This run uses the ASAP7 PDK with modified .lib files. The gates' delay, capacitance and power values were changed, so the results differ from those of the original ASAP7. The other PDK files (.lef, .gds, wire RC) are unchanged.

### config.mk
export PLATFORM = asap7
export DESIGN_NAME = cpu_trace_drain
export DESIGN_NICKNAME = d
export VERILOG_FILES = /design/src/rtl/cpu_trace_pkg.sv /design/src/rtl/cpu_trace_fifo.sv /design/src/rtl/cpu_trace_drain.sv
export SDC_FILE = /design/constraint.sdc
export NUM_CORES = 1
export LEC_CHECK = 0
export ABC_AREA = 0
export BUFFER_PORTS_ARGS = -buffer_cell BUFx4_ASAP7_75t_R
export CORE_MARGIN = 0.75
export CORE_UTILIZATION = 49
export CORNER = TC
export DETAILED_ROUTE_END_ITERATION = 8
export HOLD_SLACK_MARGIN = 8.0
export PLACE_DENSITY = 0.76
export SYNTH_ARGS = -nofsm -noshare
export SYNTH_HDL_FRONTEND = slang
export SYNTH_SLANG_ARGS = --single-unit
export TC_NLDM_LIB_FILES = /design/modified/asap7sc7p5t_AO_RVT_TT_nldm_211120.lib /design/modified/asap7sc7p5t_INVBUF_RVT_TT_nldm_220122.lib /design/modified/asap7sc7p5t_OA_RVT_TT_nldm_211120.lib /design/modified/asap7sc7p5t_SIMPLE_RVT_TT_nldm_211120.lib /design/modified/asap7sc7p5t_SEQ_RVT_TT_nldm_220123.lib
### constraint.sdc
# times in ps, capacitances in fF
create_clock -name clk -period 250 [get_ports clk]
set_input_delay 12.5 -clock clk [delete_from_list [all_inputs] [get_ports clk]]
set_output_delay 12.5 -clock clk [all_outputs]
set_load 2 [all_outputs]
### src/rtl/cpu_trace_pkg.sv
// cpu_trace_pkg -- shared constants, serializer state type and beat-slicing
// helper for the CPU trace drain.
// Optional feature macro: TRACE_OVF_MARKER_EN (adds the OVF state).
package cpu_trace_pkg;

    localparam int unsigned PKT_W   = 256;
    localparam int unsigned BEAT_W  = 32;
    localparam int unsigned BEATS   = 8;
    localparam logic [15:0] OVF_TAG = 16'hFFFF;

`ifdef TRACE_OVF_MARKER_EN
    typedef enum logic [1:0] {ST_IDLE, ST_SEND, ST_OVF} state_e;
`else
    typedef enum logic [1:0] {ST_IDLE, ST_SEND} state_e;
`endif

    // Beat k of a packet, MSB first: beat 0 is pkt[255:224].
    function automatic logic [BEAT_W-1:0] beat_of(input logic [PKT_W-1:0] pkt,
                                                  input logic [2:0]       k);
        int unsigned base;
        base = (BEATS - 1 - int'(k)) * BEAT_W;
        return pkt[base +: BEAT_W];
    endfunction

endpackage

### src/rtl/cpu_trace_fifo.sv
// cpu_trace_fifo -- synchronous FIFO holding whole trace packets.
// Ports: clk, srst (sync, active-high), push_i/din_i write side,
//        pop_i read side, dout_o (head entry), full_o, empty_o, level_o.
// With TRACE_OVF_MARKER_EN, mark_i sets the top bit (the overflow flag)
// of the newest stored entry.
module cpu_trace_fifo #(
    parameter int unsigned DEPTH = 4,
    parameter int unsigned W     = 256
) (
    input  logic                     clk,
    input  logic                     srst,
    input  logic                     push_i,
    input  logic [W-1:0]             din_i,
    input  logic                     pop_i,
`ifdef TRACE_OVF_MARKER_EN
    input  logic                     mark_i,
`endif
    output logic [W-1:0]             dout_o,
    output logic                     full_o,
    output logic                     empty_o,
    output logic [$clog2(DEPTH):0]   level_o
);

    localparam int unsigned AW = $clog2(DEPTH);
    localparam int unsigned LW = AW + 1;

    logic [W-1:0]  mem_q [DEPTH];
    logic [AW-1:0] wr_q, rd_q;
    logic [LW-1:0] cnt_q;
    logic          do_push, do_pop;

    assign full_o  = (cnt_q == LW'(DEPTH));
    assign empty_o = (cnt_q == '0);
    assign level_o = cnt_q;
    assign dout_o  = mem_q[rd_q];

    assign do_push = push_i & ~full_o;
    assign do_pop  = pop_i & ~empty_o;

    always_ff @(posedge clk) begin
        if (srst) begin
            wr_q  <= '0;
            rd_q  <= '0;
            cnt_q <= '0;
        end else begin
            if (do_push) wr_q <= wr_q + AW'(1);
            if (do_pop)  rd_q <= rd_q + AW'(1);
            case ({do_push, do_pop})
                2'b10:   cnt_q <= cnt_q + LW'(1);
                2'b01:   cnt_q <= cnt_q - LW'(1);
                default: cnt_q <= cnt_q;
            endcase
        end
    end

    always_ff @(posedge clk) begin
        if (do_push) mem_q[wr_q] <= din_i;
`ifdef TRACE_OVF_MARKER_EN
        // Marking only happens on a drop, i.e. never together with a push,
        // so the newest entry sits just behind the write pointer.
        if (mark_i && !empty_o) mem_q[wr_q - AW'(1)][W-1] <= 1'b1;
`endif
    end

endmodule

### src/rtl/cpu_trace_drain.sv
// cpu_trace_drain -- buffers 256-bit trace packets and serializes each one
// as 8 x 32-bit beats (MSB first) on a valid/ready stream.
// Ports: clk, srst (sync, active-high), enable, pkg_valid, pkg (input packet);
//        out_valid, out_data, out_last, out_ready (beat stream);
//        full, level, drop_cnt (saturating), busy (status).
// Macro TRACE_OVF_MARKER_EN: drops flag the newest buffered packet, and an
// 8-beat marker {OVF_TAG, segment drop count} follows that packet.
module cpu_trace_drain
    import cpu_trace_pkg::*;
#(
    parameter int unsigned DEPTH = 4
) (
    input  logic                   clk,
    input  logic                   srst,
    input  logic                   enable,
    input  logic                   pkg_valid,
    input  logic [255:0]           pkg,
    output logic                   out_valid,
    output logic [31:0]            out_data,
    output logic                   out_last,
    input  logic                   out_ready,
    output logic                   full,
    output logic [$clog2(DEPTH):0] level,
    output logic [15:0]            drop_cnt,
    output logic                   busy
);

    localparam int unsigned LW = $clog2(DEPTH) + 1;
`ifdef TRACE_OVF_MARKER_EN
    localparam int unsigned FW = PKT_W + 1;
`else
    localparam int unsigned FW = PKT_W;
`endif

    state_e        state_q, state_d;
    logic [2:0]    beat_q, beat_d;
    logic [15:0]   drop_q, drop_d;
    logic [FW-1:0] head;
    logic          empty, push, drop, fire, last_beat, pop;

    assign push      = pkg_valid & enable & ~full;
    assign drop      = pkg_valid & enable & full;
    assign fire      = out_valid & out_ready;
    assign last_beat = (beat_q == 3'd7);
    assign pop       = (state_q == ST_SEND) & fire & last_beat;

`ifdef TRACE_OVF_MARKER_EN
    logic [15:0] seg_q, seg_d, seg_lat_q;
    logic        enter_ovf;

    assign enter_ovf = pop & head[PKT_W];
`endif

    cpu_trace_fifo #(
        .DEPTH (DEPTH),
        .W     (FW)
    ) u_fifo (
        .clk     (clk),
        .srst    (srst),
        .push_i  (push),
`ifdef TRACE_OVF_MARKER_EN
        .din_i   ({1'b0, pkg}),
        .mark_i  (drop),
`else
        .din_i   (pkg),
`endif
        .pop_i   (pop),
        .dout_o  (head),
        .full_o  (full),
        .empty_o (empty),
        .level_o (level)
    );

    always_ff @(posedge clk) begin
        if (srst) begin
            state_q <= ST_IDLE;
            beat_q  <= '0;
            drop_q  <= '0;
        end else begin
            state_q <= state_d;
            beat_q  <= beat_d;
            drop_q  <= drop_d;
        end
    end

`ifdef TRACE_OVF_MARKER_EN
    always_ff @(posedge clk) begin
        if (srst) begin
            seg_q     <= '0;
            seg_lat_q <= '0;
        end else begin
            seg_q <= seg_d;
            if (enter_ovf) seg_lat_q <= seg_q;
        end
    end

    // Segment restarts on OVF entry; a drop in that same cycle opens it at 1.
    always_comb begin
        seg_d = seg_q;
        if (enter_ovf)                    seg_d = {15'd0, drop};
        else if (drop && seg_q != 16'hFFFF) seg_d = seg_q + 16'd1;
    end
`endif

    always_comb begin
        drop_d = drop_q;
        if (drop && drop_q != 16'hFFFF) drop_d = drop_q + 16'd1;
    end

    always_comb begin
        state_d = state_q;
        beat_d  = beat_q;
        case (state_q)
            ST_IDLE: begin
                if (!empty) begin
                    state_d = ST_SEND;
                    beat_d  = '0;
                end
            end
            ST_SEND: begin
                if (fire) begin
                    beat_d = beat_q + 3'd1;
                    if (last_beat) begin
                        // Stay in SEND when another packet remains after this
                        // pop (or arrives now) so streaming has no bubble.
                        if (level > LW'(1) || push) state_d = ST_SEND;
                        else                        state_d = ST_IDLE;
`ifdef TRACE_OVF_MARKER_EN
                        if (head[PKT_W]) state_d = ST_OVF;
`endif
                    end
                end
            end
`ifdef TRACE_OVF_MARKER_EN
            ST_OVF: begin
                if (fire) begin
                    beat_d = beat_q + 3'd1;
                    if (last_beat) state_d = (!empty || push) ? ST_SEND : ST_IDLE;
                end
            end
`endif
            default: begin
                state_d = ST_IDLE;
                beat_d  = '0;
            end
        endcase
    end

    always_comb begin
        out_valid = (state_q != ST_IDLE);
        out_last  = out_valid & last_beat;
        busy      = ~empty | out_valid;
        out_data  = '0;
        if (state_q == ST_SEND) out_data = beat_of(head[PKT_W-1:0], beat_q);
`ifdef TRACE_OVF_MARKER_EN
        if (state_q == ST_OVF && beat_q == 3'd0) out_data = {OVF_TAG, seg_lat_q};
`endif
    end

    assign drop_cnt = drop_q;

endmodule

### asap7_excerpts/config.mk
# From asap7/config.mk (excerpt)
# A value set with ?= is a default, which the design's own settings replace.
export DONT_USE_CELLS          = *x1p*_ASAP7* *xp*_ASAP7*
export DONT_USE_CELLS          += SDF* ICG*
export IO_PLACER_H             ?= M4
export IO_PLACER_V             ?= M5
export MIN_ROUTING_LAYER       ?= M2
export MIN_CLK_ROUTING_LAYER   ?= M4
export MAX_ROUTING_LAYER       ?= M7
### asap7_excerpts/tech.lef
# From asap7/lef/asap7_tech_1x_201209.lef (excerpt)
LAYER M2
  TYPE ROUTING ;
  DIRECTION HORIZONTAL ;
  WIDTH 0.018 ;
  PITCH 0.045 0.036 ;
END M2
LAYER M3
  TYPE ROUTING ;
  DIRECTION VERTICAL ;
  PITCH 0.036 ;
  WIDTH 0.018 ;
END M3
LAYER M4
  TYPE ROUTING ;
  DIRECTION HORIZONTAL ;
  PITCH 0.048 ;
  WIDTH 0.024 ;
END M4
LAYER M5
  TYPE ROUTING ;
  DIRECTION VERTICAL ;
  PITCH 0.048 ;
  WIDTH 0.024 ;
END M5
LAYER M6
  TYPE ROUTING ;
  DIRECTION HORIZONTAL ;
  PITCH 0.064 ;
  WIDTH 0.032 ;
END M6
LAYER M7
  TYPE ROUTING ;
  DIRECTION VERTICAL ;
  PITCH 0.064 ;
  WIDTH 0.032 ;
  TYPE ROUTING ;
  DIRECTION VERTICAL ;
END M7
# From asap7/lef/asap7sc7p5t_28_R_1x_220121a.lef (excerpt)
SITE asap7sc7p5t
  CLASS CORE ;
  SIZE 0.054 BY 0.270 ;
END asap7sc7p5t
### asap7_excerpts/setRC.tcl
# From asap7/setRC.tcl (excerpt)
# Resistance in kohm and capacitance in fF, per um of wire. Final timing uses extracted values instead.
set_layer_rc -layer M2 -resistance 4.62311E-02 -capacitance 1.84542E-01
set_layer_rc -layer M3 -resistance 3.63251E-02 -capacitance 1.53955E-01
set_layer_rc -layer M4 -resistance 2.03083E-02 -capacitance 1.89434E-01
set_layer_rc -layer M5 -resistance 1.93005E-02 -capacitance 1.71593E-01
set_layer_rc -layer M6 -resistance 1.18619E-02 -capacitance 1.76146E-01
set_layer_rc -layer M7 -resistance 1.25311E-02 -capacitance 1.47030E-01
set_wire_rc -signal -resistance 3.23151E-02 -capacitance 1.73323E-01
set_wire_rc -clock -resistance 5.13971E-02 -capacitance 1.44549E-01
### asap7_excerpts/modified/cells.lib
/* Modified .lib (not the original ASAP7 values) */
/* Excerpt of the modified library that the flow read. Cells: for some kinds of gate, the type with
   the most total area after synthesis (run 1). Some cells of the worst setup path after layout (run
   1) are included. Delay tables are given for some arcs of that path, cut to the rows and columns
   near its slews and loads. The other tables are samples, cut to their first index points. All
   files have the units and conditions of the first. Other cells, attributes and tables are omitted.
   */
/* /design/modified/asap7sc7p5t_AO_RVT_TT_nldm_211120.lib (modified) */
library (asap7sc7p5t_AO_RVT_TT_nldm_211120) {
  delay_model : table_lookup;
  capacitive_load_unit (1,ff);
  leakage_power_unit : "1pW";
  time_unit : "1ps";
  voltage_unit : "1V";
  nom_voltage : 0.7;
  lu_table_template (delay_template_7x7_x1) {
    variable_1 : input_net_transition;
    variable_2 : total_output_net_capacitance;
  }
  power_lut_template (power_template_7x7_x1) {
    variable_1 : input_transition_time;
    variable_2 : total_output_net_capacitance;
  }
  cell (AO21x1_ASAP7_75t_R) {
    area : 0.08748;
    leakage_power () {
      value : 189.279;
    }
    pin (Y) {
      direction : output;
      function : "(A1 * A2) + (B)";
      timing () {
        related_pin : "A1";
        timing_sense : positive_unate;
        timing_type : combinational;
        cell_rise (delay_template_7x7_x1) {
          index_1 ("5, 10, 20");
          index_2 ("0.72, 1.44, 2.88");
          values ( \
            "9.92881, 11.8776, 15.4187", \
            "10.5886, 12.5364, 16.0743", \
            "11.8004, 13.7503, 17.2954" \
          );
        }
      }
      internal_power () {
        related_pin : "B";
        when : "(!A1 * !A2)";
        rise_power (power_template_7x7_x1) {
          index_1 ("5, 10");
          index_2 ("0.72, 1.44, 2.88");
          values ( \
            "0.0980398, 0.101972, 0.105192", \
            "0.0940046, 0.0977149, 0.101053" \
          );
        }
      }
    }
    pin (A1) {
      direction : input;
      capacitance : 0.633868;
      rise_capacitance : 0.633868;
      fall_capacitance : 0.624126;
    }
    pin (A2) {
      direction : input;
      capacitance : 0.649823;
      rise_capacitance : 0.649823;
      fall_capacitance : 0.649355;
    }
    pin (B) {
      direction : input;
      capacitance : 0.65064;
      rise_capacitance : 0.643541;
      fall_capacitance : 0.65064;
    }
  }
}
/* /design/modified/asap7sc7p5t_INVBUF_RVT_TT_nldm_220122.lib (modified) */
library (asap7sc7p5t_INVBUF_RVT_TT_nldm_211120) {
  lu_table_template (delay_template_7x7_x1) {
    variable_1 : input_net_transition;
    variable_2 : total_output_net_capacitance;
  }
  cell (BUFx12f_ASAP7_75t_R) {
    area : 0.26244;
    pin (Y) {
      direction : output;
      function : "A";
      timing () {
        related_pin : "A";
        timing_sense : positive_unate;
        timing_type : combinational;
        cell_fall (delay_template_7x7_x1) {
          index_1 ("5, 10, 20");
          index_2 ("11.52, 23.04, 46.08");
          values ( \
            "11.1682, 13.5307, 17.7203", \
            "12.293, 14.6672, 18.8595", \
            "14.3884, 16.7462, 20.941" \
          );
        }
      }
    }
    pin (A) {
      direction : input;
      capacitance : 2.20231;
      rise_capacitance : 2.20231;
      fall_capacitance : 2.20093;
    }
  }
  cell (BUFx2_ASAP7_75t_R) {
    area : 0.0729;
    leakage_power () {
      value : 289.223;
    }
    pin (Y) {
      direction : output;
      function : "A";
    }
    pin (A) {
      direction : input;
      capacitance : 0.502222;
      rise_capacitance : 0.502222;
      fall_capacitance : 0.502176;
    }
  }
  cell (INVx1_ASAP7_75t_R) {
    area : 0.04374;
    leakage_power () {
      value : 62.4137;
    }
    pin (Y) {
      direction : output;
      function : "!A";
      timing () {
        related_pin : "A";
        timing_sense : negative_unate;
        timing_type : combinational;
        cell_rise (delay_template_7x7_x1) {
          index_1 ("5, 10, 20");
          index_2 ("0.72, 1.44, 2.88");
          values ( \
            "6.49272, 9.25077, 14.641", \
            "8.1774, 10.9189, 16.2741", \
            "10.8976, 14.3525, 19.8947" \
          );
        }
      }
    }
    pin (A) {
      direction : input;
      capacitance : 0.613729;
      rise_capacitance : 0.613729;
      fall_capacitance : 0.613451;
    }
  }
}
/* /design/modified/asap7sc7p5t_OA_RVT_TT_nldm_211120.lib (modified) */
library (asap7sc7p5t_OA_RVT_TT_nldm_211120) {
  lu_table_template (delay_template_7x7_x1) {
    variable_1 : input_net_transition;
    variable_2 : total_output_net_capacitance;
  }
  cell (OA211x2_ASAP7_75t_R) {
    area : 0.11664;
    leakage_power () {
      value : 196.473;
    }
    pin (Y) {
      direction : output;
      function : "(A1 * B * C) + (A2 * B * C)";
      timing () {
        related_pin : "A1";
        timing_sense : positive_unate;
        timing_type : combinational;
        cell_fall (delay_template_7x7_x1) {
          index_1 ("10, 20, 40");
          index_2 ("1.44, 2.88");
          values ( \
            "30.2714, 33.8888", \
            "32.4266, 36.0631", \
            "36.9968, 40.5861" \
          );
        }
      }
    }
    pin (A1) {
      direction : input;
      capacitance : 0.483211;
      rise_capacitance : 0.478292;
      fall_capacitance : 0.483211;
    }
    pin (A2) {
      direction : input;
      capacitance : 0.511739;
      rise_capacitance : 0.511484;
      fall_capacitance : 0.511739;
    }
    pin (B) {
      direction : input;
      capacitance : 0.389874;
      rise_capacitance : 0.389874;
      fall_capacitance : 0.383674;
    }
    pin (C) {
      direction : input;
      capacitance : 0.400409;
      rise_capacitance : 0.400409;
      fall_capacitance : 0.391897;
    }
  }
}
/* /design/modified/asap7sc7p5t_SIMPLE_RVT_TT_nldm_211120.lib (modified) */
library (asap7sc7p5t_SIMPLE_RVT_TT_nldm_211120) {
  lu_table_template (delay_template_7x7_x1) {
    variable_1 : input_net_transition;
    variable_2 : total_output_net_capacitance;
  }
  power_lut_template (power_template_7x7_x1) {
    variable_1 : input_transition_time;
    variable_2 : total_output_net_capacitance;
  }
  cell (AND2x2_ASAP7_75t_R) {
    area : 0.08748;
    leakage_power () {
      value : 335.521;
    }
    pin (Y) {
      direction : output;
      function : "(A * B)";
    }
    pin (A) {
      direction : input;
      capacitance : 0.463993;
      rise_capacitance : 0.463993;
      fall_capacitance : 0.451299;
    }
    pin (B) {
      direction : input;
      capacitance : 0.505269;
      rise_capacitance : 0.504984;
      fall_capacitance : 0.505269;
    }
  }
  cell (AND3x1_ASAP7_75t_R) {
    area : 0.08748;
    pin (Y) {
      direction : output;
      function : "(A * B * C)";
      timing () {
        related_pin : "B";
        timing_sense : positive_unate;
        timing_type : combinational;
        cell_fall (delay_template_7x7_x1) {
          index_1 ("20, 40, 80");
          index_2 ("0.72, 1.44");
          values ( \
            "18.7704, 21.3166", \
            "23.6234, 26.2631", \
            "30.2334, 33.0196" \
          );
        }
      }
    }
    pin (A) {
      direction : input;
      capacitance : 0.566165;
      rise_capacitance : 0.565538;
      fall_capacitance : 0.566165;
    }
    pin (B) {
      direction : input;
      capacitance : 0.530894;
      rise_capacitance : 0.530894;
      fall_capacitance : 0.519457;
    }
    pin (C) {
      direction : input;
      capacitance : 0.530198;
      rise_capacitance : 0.530198;
      fall_capacitance : 0.517706;
    }
  }
  cell (NAND2x1_ASAP7_75t_R) {
    area : 0.08748;
    leakage_power () {
      value : 104.008;
    }
    pin (Y) {
      direction : output;
      function : "(!A) + (!B)";
      timing () {
        related_pin : "A";
        timing_sense : negative_unate;
        timing_type : combinational;
        cell_rise (delay_template_7x7_x1) {
          index_1 ("5, 10");
          index_2 ("0.72, 1.44, 2.88");
          values ( \
            "5.91495, 7.60454, 10.9", \
            "6.89272, 8.63778, 11.9222" \
          );
        }
      }
    }
    pin (A) {
      direction : input;
      capacitance : 0.881263;
      rise_capacitance : 0.881263;
      fall_capacitance : 0.849034;
    }
    pin (B) {
      direction : input;
      capacitance : 0.881395;
      rise_capacitance : 0.88007;
      fall_capacitance : 0.881395;
    }
  }
  cell (NOR2x1_ASAP7_75t_R) {
    area : 0.08748;
    leakage_power () {
      value : 181.359;
    }
    pin (Y) {
      direction : output;
      function : "(!A * !B)";
      timing () {
        related_pin : "A";
        timing_sense : negative_unate;
        timing_type : combinational;
        cell_rise (delay_template_7x7_x1) {
          index_1 ("5, 10, 20");
          index_2 ("0.72, 1.44");
          values ( \
            "9.21118, 11.9957", \
            "10.7035, 13.51", \
            "13.0728, 16.1957" \
          );
        }
      }
      internal_power () {
        related_pin : "B";
        rise_power (power_template_7x7_x1) {
          index_1 ("5, 10");
          index_2 ("0.72, 1.44");
          values ( \
            "0.16878, 0.172088", \
            "0.163429, 0.168519" \
          );
        }
      }
    }
    pin (A) {
      direction : input;
      capacitance : 1.19162;
      rise_capacitance : 1.14685;
      fall_capacitance : 1.19162;
    }
    pin (B) {
      direction : input;
      capacitance : 1.21044;
      rise_capacitance : 1.21044;
      fall_capacitance : 1.2075;
    }
  }
  cell (OR2x2_ASAP7_75t_R) {
    area : 0.08748;
    leakage_power () {
      value : 231.286;
    }
    pin (Y) {
      direction : output;
      function : "(A) + (B)";
    }
    pin (A) {
      direction : input;
      capacitance : 0.511784;
      rise_capacitance : 0.500413;
      fall_capacitance : 0.511784;
    }
    pin (B) {
      direction : input;
      capacitance : 0.525972;
      rise_capacitance : 0.525972;
      fall_capacitance : 0.524755;
    }
  }
  cell (OR3x1_ASAP7_75t_R) {
    area : 0.08748;
    pin (Y) {
      direction : output;
      function : "(A) + (B) + (C)";
      timing () {
        related_pin : "B";
        timing_sense : positive_unate;
        timing_type : combinational;
        cell_fall (delay_template_7x7_x1) {
          index_1 ("10, 20");
          index_2 ("2.88, 5.76, 11.52");
          values ( \
            "23.9992, 30.4837, 42.5287", \
            "25.5072, 31.9927, 44.0467" \
          );
        }
      }
    }
    pin (A) {
      direction : input;
      capacitance : 0.597424;
      rise_capacitance : 0.597424;
      fall_capacitance : 0.595306;
    }
    pin (B) {
      direction : input;
      capacitance : 0.558593;
      rise_capacitance : 0.54716;
      fall_capacitance : 0.558593;
    }
    pin (C) {
      direction : input;
      capacitance : 0.558881;
      rise_capacitance : 0.546383;
      fall_capacitance : 0.558881;
    }
  }
  cell (XNOR2x2_ASAP7_75t_R) {
    area : 0.16038;
    leakage_power () {
      value : 326.421;
    }
    pin (Y) {
      direction : output;
      function : "(A * B) + (!A * !B)";
      timing () {
        related_pin : "A";
        timing_sense : positive_unate;
        timing_type : combinational;
        when : "B";
        cell_rise (delay_template_7x7_x1) {
          index_1 ("5, 10");
          index_2 ("1.44, 2.88");
          values ( \
            "16.9815, 19.8474", \
            "17.8769, 20.7424" \
          );
        }
      }
    }
    pin (A) {
      direction : input;
      capacitance : 0.885116;
      rise_capacitance : 0.881238;
      fall_capacitance : 0.885116;
    }
    pin (B) {
      direction : input;
      capacitance : 0.855717;
      rise_capacitance : 0.855717;
      fall_capacitance : 0.760551;
    }
  }
}
/* /design/modified/asap7sc7p5t_SEQ_RVT_TT_nldm_220123.lib (modified) */
library (asap7sc7p5t_SEQ_RVT_TT_nldm_220123) {
  lu_table_template (delay_template_7x7) {
    variable_1 : input_net_transition;
    variable_2 : total_output_net_capacitance;
  }
  power_lut_template (passive_power_template_7x1) {
    variable_1 : input_transition_time;
  }
  cell (DFFHQNx1_ASAP7_75t_R) {
    area : 0.2916;
    leakage_power () {
      value : 300.955;
    }
    pin (QN) {
      direction : output;
      function : "IQN";
    }
    pin (CLK) {
      direction : input;
      capacitance : 0.579178;
      rise_capacitance : 0.57885;
      fall_capacitance : 0.579178;
      internal_power () {
        when : "(!D * !QN)";
        fall_power (passive_power_template_7x1) {
          index_1 ("5, 10, 20");
          values ( \
            "0.45907, 0.456324, 0.451605" \
          );
        }
      }
    }
    pin (D) {
      direction : input;
      capacitance : 0.681763;
      rise_capacitance : 0.681763;
      fall_capacitance : 0.677961;
    }
    ff (IQN,IQNN) {
      clocked_on : "CLK";
      next_state : "!D";
    }
  }
  cell (DFFHQNx3_ASAP7_75t_R) {
    area : 0.32076;
    pin (QN) {
      direction : output;
      function : "IQN";
      timing () {
        related_pin : "CLK";
        timing_sense : non_unate;
        timing_type : rising_edge;
        cell_fall (delay_template_7x7) {
          index_1 ("10, 20");
          index_2 ("2.88, 5.76, 11.52");
          values ( \
            "42.6679, 47.3176, 54.3301", \
            "44.6317, 49.2809, 56.2939" \
          );
        }
      }
    }
    pin (CLK) {
      direction : input;
      capacitance : 0.57982;
      rise_capacitance : 0.57982;
      fall_capacitance : 0.57949;
    }
    pin (D) {
      direction : input;
      capacitance : 0.68159;
      rise_capacitance : 0.68159;
      fall_capacitance : 0.678288;
    }
    ff (IQN,IQNN) {
      clocked_on : "CLK";
      next_state : "!D";
    }
  }
}
Results with the modified .lib:
The excerpt's cells in the synthesized netlist (run 1)
Instances and area: DFFHQNx1 (count 1053, area of all instances 307.055 µm²); AO21x1 (count 1097, area of all instances 95.966 µm²); NOR2x1 (count 1000, area of all instances 87.480 µm²); OA211x2 (count 459, area of all instances 53.538 µm²); NAND2x1 (count 432, area of all instances 37.791 µm²); INVx1 (count 456, area of all instances 19.945 µm²); BUFx2 (count 265, area of all instances 19.318 µm²); OR2x2 (count 89, area of all instances 7.786 µm²); BUFx12f (count 18, area of all instances 4.724 µm²); OR3x1 (count 45, area of all instances 3.937 µm²); AND2x2 (count 44, area of all instances 3.849 µm²); AND3x1 (count 38, area of all instances 3.324 µm²); XNOR2x2 (count 10, area of all instances 1.604 µm²); other types (20) (count 499, area of all instances 58.072 µm²); all cells (count 5505, area of all instances 704.389 µm²).

Cell delays on the worst setup path of the routed design (run 1)
Extracted parasitics: loads include the wires, and delays are computed at the effective capacitance, not at the whole load.

Path kind: reg-to-output. Clock arrival at the launching flip-flop: 67.9 ps.

Arc by arc: DFFHQNx3 (arc CLK->QN, edge in and out rise->fall, input wire delay 0.0 ps, slew at the input 12.5 ps, fanout 2, load 3.61 fF, cell delay 44.3 ps, output arrival 112.2 ps); BUFx6f (arc A->Y, edge in and out fall->fall, input wire delay 0.2 ps, slew at the input 20.1 ps, fanout 2, load 4.64 fF, cell delay 13.5 ps, output arrival 125.9 ps); BUFx12f (arc A->Y, edge in and out fall->fall, input wire delay 0.3 ps, slew at the input 6.4 ps, fanout 10, load 15.31 fF, cell delay 11.1 ps, output arrival 137.3 ps); BUFx6f (arc A->Y, edge in and out fall->fall, input wire delay 1.3 ps, slew at the input 10.5 ps, fanout 3, load 2.99 fF, cell delay 10.7 ps, output arrival 149.2 ps); BUFx6f (arc A->Y, edge in and out fall->fall, input wire delay 0.3 ps, slew at the input 5.0 ps, fanout 2, load 3.66 fF, cell delay 9.6 ps, output arrival 159.2 ps); BUFx12f (arc A->Y, edge in and out fall->fall, input wire delay 0.8 ps, slew at the input 6.2 ps, fanout 28, load 24.14 fF, cell delay 10.2 ps, output arrival 170.2 ps); OA211x2 (arc A1->Y, edge in and out fall->fall, input wire delay 12.0 ps, slew at the input 39.4 ps, fanout 1, load 0.60 fF, cell delay 34.7 ps, output arrival 217.0 ps); OR3x1 (arc B->Y, edge in and out fall->fall, input wire delay 0.0 ps, slew at the input 11.6 ps, fanout 1, load 3.88 fF, cell delay 25.9 ps, output arrival 242.9 ps); AND3x1 (arc B->Y, edge in and out fall->fall, input wire delay 1.5 ps, slew at the input 22.6 ps, fanout 1, load 0.76 fF, cell delay 19.5 ps, output arrival 264.0 ps); OA211x2 (arc A2->Y, edge in and out fall->fall, input wire delay 0.1 ps, slew at the input 8.4 ps, fanout 1, load 4.06 fF, cell delay 35.3 ps, output arrival 299.3 ps); BUFx6f (arc A->Y, edge in and out fall->fall, input wire delay 1.8 ps, slew at the input 25.0 ps, fanout 1, load 2.34 fF, cell delay 13.4 ps, output arrival 314.5 ps).

Arrival: 314.7 ps. Required time: 237.5 ps. Path slack: -77.2 ps.

Results with the modified .lib:
==> results of run 1 <==
## per-layer routing
| layer | wire (µm) | part of all wire, % |
|---|---|---|
| M7 | 0 | 0 |
| M4 | 2720 | 14 |
| M2 | 7040 | 37 |
| M5 | 467 | 2.4 |
| M6 | 4 | 0.021 |
| M3 | 8990 | 47 |
## cell families after synthesis
kind of cell,synth area share (%)
buffers and inverters,8.94
AOI/OAI and AO/OA,25.8
xor gates and xnor gates,0.250
and+or+nand+nor,21.4
DFF,43.6
## critical path: stages, from the launching register on
cell      delay, ps
DFFHQNx3         44
BUFx6f           13
BUFx12f          11
BUFx6f           11
BUFx6f           10
BUFx12f          10
OA211x2          35
OR3x1            26
AND3x1           20
OA211x2          35
BUFx6f           13
## Yosys cell counts, types with 8 or more instances
library cell / instances / area share [%]
AO21x1: 1097 / 14
DFFHQNx1: 1053 / 44
NOR2x1: 1000 / 12
OA211x2: 459 / 7.6
INVx1: 456 / 2.8
NAND2x1: 432 / 5.4
BUFx2: 265 / 2.7
OA21x2: 139 / 2.0
OAI21x1: 90 / 1.5
OR2x2: 89 / 1.1
BUFx6f: 78 / 1.6
BUFx3: 53 / 0.66
OR3x1: 45 / 0.56
AND2x2: 44 / 0.55
AND3x1: 38 / 0.47
AO221x1: 36 / 0.75
OR4x1: 35 / 0.51
BUFx4f: 20 / 0.33
OR5x1: 20 / 0.33
BUFx12f: 18 / 0.67
XNOR2x2: 10 / 0.23
AOI211x1: 8 / 0.20
## metrics by stage
stage / instance area [µm²] / power (mW) / utilization [%] / cells
after floorplan: 704 / 9.91 / - / 5505
after global placement: 737 / 10.4 / 51.5 / 6025
after detailed placement: 737 / 10.5 / 51.5 / 6025
after CTS: 861 / 14.5 / 60.1 / 7413
after global routing: 894 / 15.1 / 62.4 / 7809
final: 894 / 14.7 / 62.4 / 7809
## final timing paths
path,from,endpoint,slack [ps],cells past startpoint
worst max-delay path,register,out_data[15],-77,10
worst min-delay path,pkg[168],u_fifo.mem_q[2][168]$_DFFE_PP_,11,6
worst max register to register,u_fifo.level_o[0]$_SDFFE_PP0P_,u_fifo.mem_q[1][164]$_DFFE_PP_,1,9
worst min register to register,drop_cnt[15]$_SDFFE_PP0P_,drop_cnt[15]$_SDFFE_PP0P_,33,1
## power by group
part	switching, mW	internal [mW]	total, mW
registers	1.12	5.87	6.99
logic	1.77	2.36	4.13
clock network	2.05	1.54	3.59
total	4.93	9.77	14.7
## registers in the layout, indices dropped and copies added (netlist names), named ones only
signal / count
u_fifo.mem_q: 1024
u_fifo.level_o: 3
drop_cnt: 16
state_q: 1
u_fifo.rd_q: 2
u_fifo.wr_q: 2
beat_q: 3
## placed cells by master, fill, tap and decap left out, types with 55 or more instances in the layout
cell,n
BUFx16f,55
OA211x2,459
NOR2x1,999
BUFx2,1606
AO21x1,1097
BUFx6f,160
OAI21x1,90
NAND2x1,423
OR2x2,89
BUFx3,166
INVx1,456
BUFx4,291
DFFHQNx1,1049
OA21x2,139
## timing repair
| item | 4_1_cts | 5_1_grt |
|---|---|---|
| gates cloned | 17 | 12 |
| endpoints found under the setup margin | 32 | 42 |
| endpoints found under the hold margin | 1050 | 284 |
| pin swaps | 90 | 84 |
| setup buffers | 21 | 16 |
| hold buffers | 1238 | 368 |
| gates resized for setup | 129 | 80 |
## area by class of cell
cell class / instances / area share, %
clock inverter: 40 / 0.465
timing repair buffer: 2277 / 22.1
clock buffer: 72 / 2.19
inverter: 460 / 2.27
sequential: 1053 / 34.4
tap: 351 / 1.14
multi-input combinational: 3556 / 37.5
==> results.toml, run 1 <==
[finish]
multi_input_area_um2 = 335
areaGrowthSynthToFinish_pct = 26.9
seqCellArea_um2 = 307
n_fill_cell = 6634
drive_above_1_share_pct = 42.3
fin_nets = 7669
antennaDiodeCount = 0

[global_route]
busiest_layer = "M2"
grt.overflow.total = 0
use_m4_pct = 3.69
grt_pass1_vias = 49200
grt_pass1_wl_um = 27500
grt_max_degree = 51
m2_usage_pct = 34.9
track_usage_pct = 13.9
grtUsagem3_pct = 27.0

[floorplanning]
die_w_um = 39.4
core_area_um2 = 1430
fp.dieH_um = 39.4
initial_core_util_pct = 49.2
die-area_um2 = 1550
ioPinCount = 316
core.rowCount = 140

[critical_path]
setup.worst_path.start_class = "register"
worstPathArrival_ps = 315
path_max_fanout = 28
worstSetupPathType = "register to output pin"
endpoint_kind = "output pin"
crit_required_ps = 238

[cts]
cts_tree = "done"
cts-htree-levels = 2
cts_max_path_buffers = 3
clockRootBuffer = "BUFx8"
cts_sinks = 1053
numCtsBuffers = 60
insertion_delay_ps = 69
clk_pin_slew_worst_paths_ps = 13

[sta]
fmax_mhz = 3060
slew-limit-headroom_pct = 67.9
setup_viol = 32
rsz0062_at_grt = "yes"
drv_slew = 0
min_period_ps = 327
tightest_slew_ps = 103
whs_ps = 11.5
setup_ws_ps = -77.2
clock-skew-final_ps = 12.7
hold_violations = 0
fin_tns_setup_ps = -2239
period_share_pct = 131

[placed_design]
place_hpwl_um = 12900
place.gp.congestion = 0.584
dpl_worst_slack_ps = -4.24
io_buffer_count = 315

[power_and_ir_drop]
powerDensity_nw_per_um2 = 16400
leakagePower_nw = 1450
ir_worst_vdd_uv = 10700

[worst_hold_path]
hp-class = "primary input to register"

[detailed_routing]
wl_per_cell_um = 2.46
drt_wl_total_um = 19200
avgViaCountPerCell = 7.34
drtPass1Iterations = 5
ant_nets = 0
vias = 57300
first_iter_violations = 1386
drcViolationCount = 0

[synthesis]
synth_flop_cell = "DFFHQNx1"
synthesis.nets = 5766
yosysUniqueCellTypes = 33
syn_area_per_cell_um2 = 0.128
synthesis.area_um2 = 704
ys_seq_elements = 1053
synthArstFlopShare_pct = 0
syn-instance-count = 5505
yosysSeqAreaShare_pct = 43.6
yosys_warnings = 1

[run]
cap_violations = 0

[run_status]
violations = "setup timing"
status = "finished with violations"
(Power assumes the default switching activity.)
==> run 2: changes to the inputs <==
- CORE_UTILIZATION: 49 -> 61
- PLACE_DENSITY: 0.76 -> 0.9
Results with the modified .lib:
==> run 2 against run 1 <==
Against the previous run:
- the flow still finishes with violations (setup timing)
- sequential power grew 2%
- power grew 3.5%
- wire length up 25%
- first-iteration DRC count is 68% higher
- setup slack got worse by 3.6 ps
- die area fell by 19%
- critical endpoint is now out_data[20]
==> results.toml, run 2 (same netlist as run 1, synthesis figures left out) <==
[run_status]
status = "finished with violations"
violations = "setup timing"

[power_and_ir_drop]
leakagePower_nw = 1440
powerDensity_nw_per_um2 = 17200
ir_worst_vdd_uv = 11700

[sta]
hold_violations = 0
clock-skew-final_ps = 9.67
slew-limit-headroom_pct = 55.0
min_period_ps = 331
period_share_pct = 132
setup_viol = 38
tightest_slew_ps = 144
drv_slew = 0
fin_tns_setup_ps = -2357
fmax_mhz = 3020
setup_ws_ps = -80.8
rsz0062_at_grt = "yes"

[detailed_routing]
m4WireLength_um = 4750
drcViolationCount = 0
wl_per_cell_um = 3.12
wl_m3_um = 11500
ant_nets = 0
first_iter_violations = 2323
vias = 63700
drt_wl_total_um = 24000
drtPass1Iterations = 5
avgViaCountPerCell = 8.28
wl_m2_um = 6020

[floorplanning]
die-area_um2 = 1260
core.rowCount = 125
die_w_um = 35.5
ioPinCount = 316
initial_core_util_pct = 61.4
core_area_um2 = 1150
fp.dieH_um = 35.5

[critical_path]
rr_worst_depth = 9
worstPathArrival_ps = 318
setup.worst_path.start_class = "register"
rr_endpoint = "u_fifo.mem_q[0][51]$_DFFE_PP_"
reg2reg_from = "u_fifo.level_o[0]$_SDFFE_PP0P_"
r2r_slack_ps = -13
crit_required_ps = 238
worstSetupPathType = "register to output pin"
endpoint_kind = "output pin"
path_max_fanout = 25

[worst_hold_path]
hp-class = "primary input to register"
hold_end = "u_fifo.mem_q[3][39]$_DFFE_PP_"
hold_path_depth = 6
hp-start = "pkg[39]"

[finish]
antennaDiodeCount = 0
n_fill_cell = 3435
final_cells = 7690
multi_input_area_um2 = 335
layout_common_cells = "BUFx2 (1,544), AO21x1 (1,092), DFFHQNx1 (1,050)"
seqCellArea_um2 = 307
drive_above_1_share_pct = 41.6
fin_nets = 7588
regMostFlops = "u_fifo.mem_q"
areaGrowthSynthToFinish_pct = 25.8
layout.cells.most_common = "BUFx2"
largest_register_ffs = 1024

[cts]
cts_tree = "done"
cts-htree-levels = 2
cts_sinks = 1053
clk_pin_slew_worst_paths_ps = 15
clockRootBuffer = "BUFx8"
insertion_delay_ps = 67
cts_max_path_buffers = 3
numCtsBuffers = 59

[global_route]
grt_pass1_vias = 54300
grt_pass1_wl_um = 31200
track_usage_pct = 19.6
grt.overflow.total = 0
grt_max_degree = 46

[run]
cap_violations = 0

[placed_design]
place_hpwl_um = 12600
place.gp.congestion = 0.618
io_buffer_count = 315
dp_cells = 5967
run 2: changes by cell type in the layout (fill, tap and decap cells not counted), moves of 3 or more:
cell / before / now
BUFx4f: 22 / 13
AO21x1: 1097 / 1092
BUFx2: 1606 / 1544
BUFx4: 291 / 283
BUFx6f: 160 / 167
AO21x2: 0 / 5
BUFx12f: 44 / 47
INVx3: 11 / 14
NAND2x2: 9 / 3
BUFx3: 166 / 154
NAND2x1: 423 / 429
run 2: what timing repair did:
item / in CTS / in global routing
hold buffers: 1228 / 316
endpoints found under the setup margin: 32 / 46
endpoints found under the hold margin: 1036 / 252
pin swaps: 156 / 113
gates resized for setup: 168 / 43
setup buffers: 37 / 18
gates cloned: 11 / 4
run 2: layout make-up:
cell class	instances	area share, %
clock buffers	73	2.24
clock inverters	38	0.327
well taps	313	1.03
flip-flops and latches	1053	34.7
multi-input cells	3556	37.8
repair buffers	2197	21.7
inverters	460	2.29
run 2: where the power goes:
group	internal (mW)	switching [mW]
sequential	5.86	1.25
combinational	2.39	2.07
clock	1.56	2.09
run 2: how the worst max path moves through the flow:
stage,end,slack (ps),cells after the start
4_1_cts,out_data[31],-70,9
3_3_place_gp,out_data[31],-16,8
3_5_place_dp,out_data[31],-15,8
6_report,out_data[20],-81,9
2_1_floorplan,out_data[13],53,8
5_1_grt,out_data[20],-81,9
run 2: worst max-delay path, stage by stage, from the launching register on:
cell	delay [ps]
DFFHQNx3	42
BUFx6f	13
INVx8	7
BUFx6f	11
BUFx12f	10
OA211x2	40
OA21x2	22
OR5x1	37
OA211x2	43
BUFx6f	12
run 2: through the flow:
step	setup WS [ps]	area, µm²	total power, mW	hold slack [ps]	util (%)
after floorplan	53.4	704	9.91	17.3	-
after global placement	-16.1	734	10.4	30.3	64.0
after detailed placement	-14.9	734	10.5	30.8	64.0
after CTS	-70.4	859	14.5	-35.6	75.0
after global routing	-80.5	886	15.4	7.93	77.3
final	-80.8	886	15.2	9.71	77.3
run 2: per-layer routing:
layer  track usage (%)  up-vias  part of all wire, %
M7                   0        -                 0.26
M6               0.119       26                 0.26
M5                6.50       65                  6.7
M4                9.48     1380                   20
M3                39.6     7951                   48
M2                40.1    32300                   25
M1                   -    21900                    -
==> run 3: changes to the inputs <==
- PLACE_DENSITY: 0.9 -> 0.82
Results with the modified .lib:
==> run 3 against run 2 <==
Against the previous run:
- the flow still finishes with violations (setup timing)
- cell area is 0.13% lower
- combinational power is 6.1% lower
- largest power group unchanged
- maximum frequency is 0.67% lower
- sequential cell count stayed put
- register-to-register slack better by 12 ps
- count of clock-buffer cells in the layout is 5 lower
- first-iteration DRC count is 33% lower
- critical endpoint is now out_data[18]
- clock power hardly changed
- final cell count is 0.16% lower
- clock skew is 1.1 ps higher
- via count is 7.3% lower
==> results.toml, run 3 (same netlist as run 1, synthesis figures left out) <==
[run_status]
status = "finished with violations"
violations = "setup timing"

[sta]
drv_slew = 0
fmax_mhz = 3000
slew-limit-headroom_pct = 59.1
rsz0062_at_grt = "yes"
min_period_ps = 333
fin_tns_setup_ps = -2387
hold_violations = 0
tightest_slew_ps = 131
setup_viol = 34
setup_ws_ps = -83.0
whs_ps = 11.0
period_share_pct = 133
clock-skew-final_ps = 10.8

[critical_path]
worstPathArrival_ps = 321
critical-path-top-delay-family = "compound AO/OA/AOI/OAI gates"
path_max_fanout = 39
endpoint_kind = "output pin"
slowest_delay_ps = 43
crit_buf_inv = 4
crit_required_ps = 238
slowest_stage = "DFFHQNx3"
worstSetupPathType = "register to output pin"
setup.worst_path.start_class = "register"
worstPathCellList = "BUFx6f > BUFx6f > BUFx12f > OA211x2 > OA21x2 > OR4x1 > OA211x2 > BUFx4"

[detailed_routing]
drcViolationCount = 0
ant_nets = 0
avgViaCountPerCell = 7.68
wl_m2_um = 6340
m4WireLength_um = 3690
drtPass1Iterations = 5
first_iter_violations = 1555
drt_wl_total_um = 20300
vias = 59000
wl_per_cell_um = 2.64
wl_m3_um = 9630

[cts]
cts_sinks = 1053
clockRootBuffer = "BUFx8"
cts_tree = "done"
cts-htree-levels = 2
cts_max_path_buffers = 3
numCtsBuffers = 61
clk_pin_slew_worst_paths_ps = 12
insertion_delay_ps = 69

[finish]
n_fill_cell = 4505
areaGrowthSynthToFinish_pct = 25.7
fin_nets = 7576
drive_above_1_share_pct = 41.6
final_cells = 7678
design_area_um2 = 885
layout_common_cells = "BUFx2 (1,534), AO21x1 (1,091), DFFHQNx1 (1,051)"
regMostFlops = "u_fifo.mem_q"
antennaDiodeCount = 0
largest_register_ffs = 1024
layout.cells.most_common = "BUFx2"
final_core_util_pct = 77.2

[power_and_ir_drop]
report.power.total_mw = 14.9
powerDensity_nw_per_um2 = 16800
ir_worst_vdd_uv = 9930
leakagePower_nw = 1430

[floorplanning]
fp.dieH_um = 35.5
core.rowCount = 125
initial_core_util_pct = 61.4
core_area_um2 = 1150
die-area_um2 = 1260
ioPinCount = 316
die_w_um = 35.5

[placed_design]
dpl_worst_slack_ps = -9.24
io_buffer_count = 315
place_hpwl_um = 12600
placed_cell_area_um2 = 737
dp_cells = 5988
place.gp.congestion = 0.611

[global_route]
grt_max_degree = 42
grt_pass1_wl_um = 28500
grt.overflow.total = 0
track_usage_pct = 17.8
grt_pass1_vias = 50400

[worst_hold_path]
hp-class = "primary input to register"

[run]
cap_violations = 0
-- run 3: repair_timing --
item | CTS | global route
endpoints found under the setup margin | 32 | 32
hold endpoints to repair | 1037 | 252
setup buffers | 7 | 21
resized for setup | 114 | 48
pin swaps | 55 | 63
hold buffers | 1226 | 308
cloned | 15 | 3
-- run 3: cell type report --
type                    instances  area, µm²  share of cell area (%)
flip-flops and latches       1053        307                    34.7
clock inverters                45       4.52                   0.511
well taps                     313       9.13                    1.03
repair buffers               2183        189                    21.4
clock buffers                  68       19.9                    2.25
inverters                     460       20.3                    2.29
multi-input cells            3556        335                    37.8
-- run 3: worst register-to-register path: cells and delay by family, from the launching register on --
family	cells	stage delay [ps]
DFF	1	32
and+or+nand+nor	3	70
buffers and inverters	4	91
AOI/OAI and AO/OA	2	48
-- run 3: final timing paths --
check | from | to | slack, ps | cells past startpoint
worst max-delay path | register | out_data[18] | -83 | 8
worst min-delay path | pkg[231] | u_fifo.mem_q[2][231]$_DFFE_PP_ | 11 | 6
worst min register to register | drop_cnt[11]$_SDFFE_PP0P_ | drop_cnt[11]$_SDFFE_PP0P_ | 36 | 1
worst max register to register | u_fifo.level_o[1]$_SDFFE_PP0P_ | u_fifo.mem_q[1][108]$_DFFE_PP_ | -1 | 9
-- run 3: power breakdown --
| part | internal (mW) | switching (mW) |
|---|---|---|
| registers | 5.87 | 1.16 |
| logic | 2.34 | 1.85 |
| clock network | 1.58 | 2.09 |
| total | 9.79 | 5.11 |
-- run 3: layer usage --
layer / up-vias / track usage [%] / share of wire, %
M1: 21900 / - / -
M2: 30800 / 40.9 / 31
M3: 5695 / 35.6 / 47
M4: 583 / 7.89 / 18
M5: 13 / 2.66 / 3.0
M6: 2 / 0 / 0.035
M7: - / 0 / 0
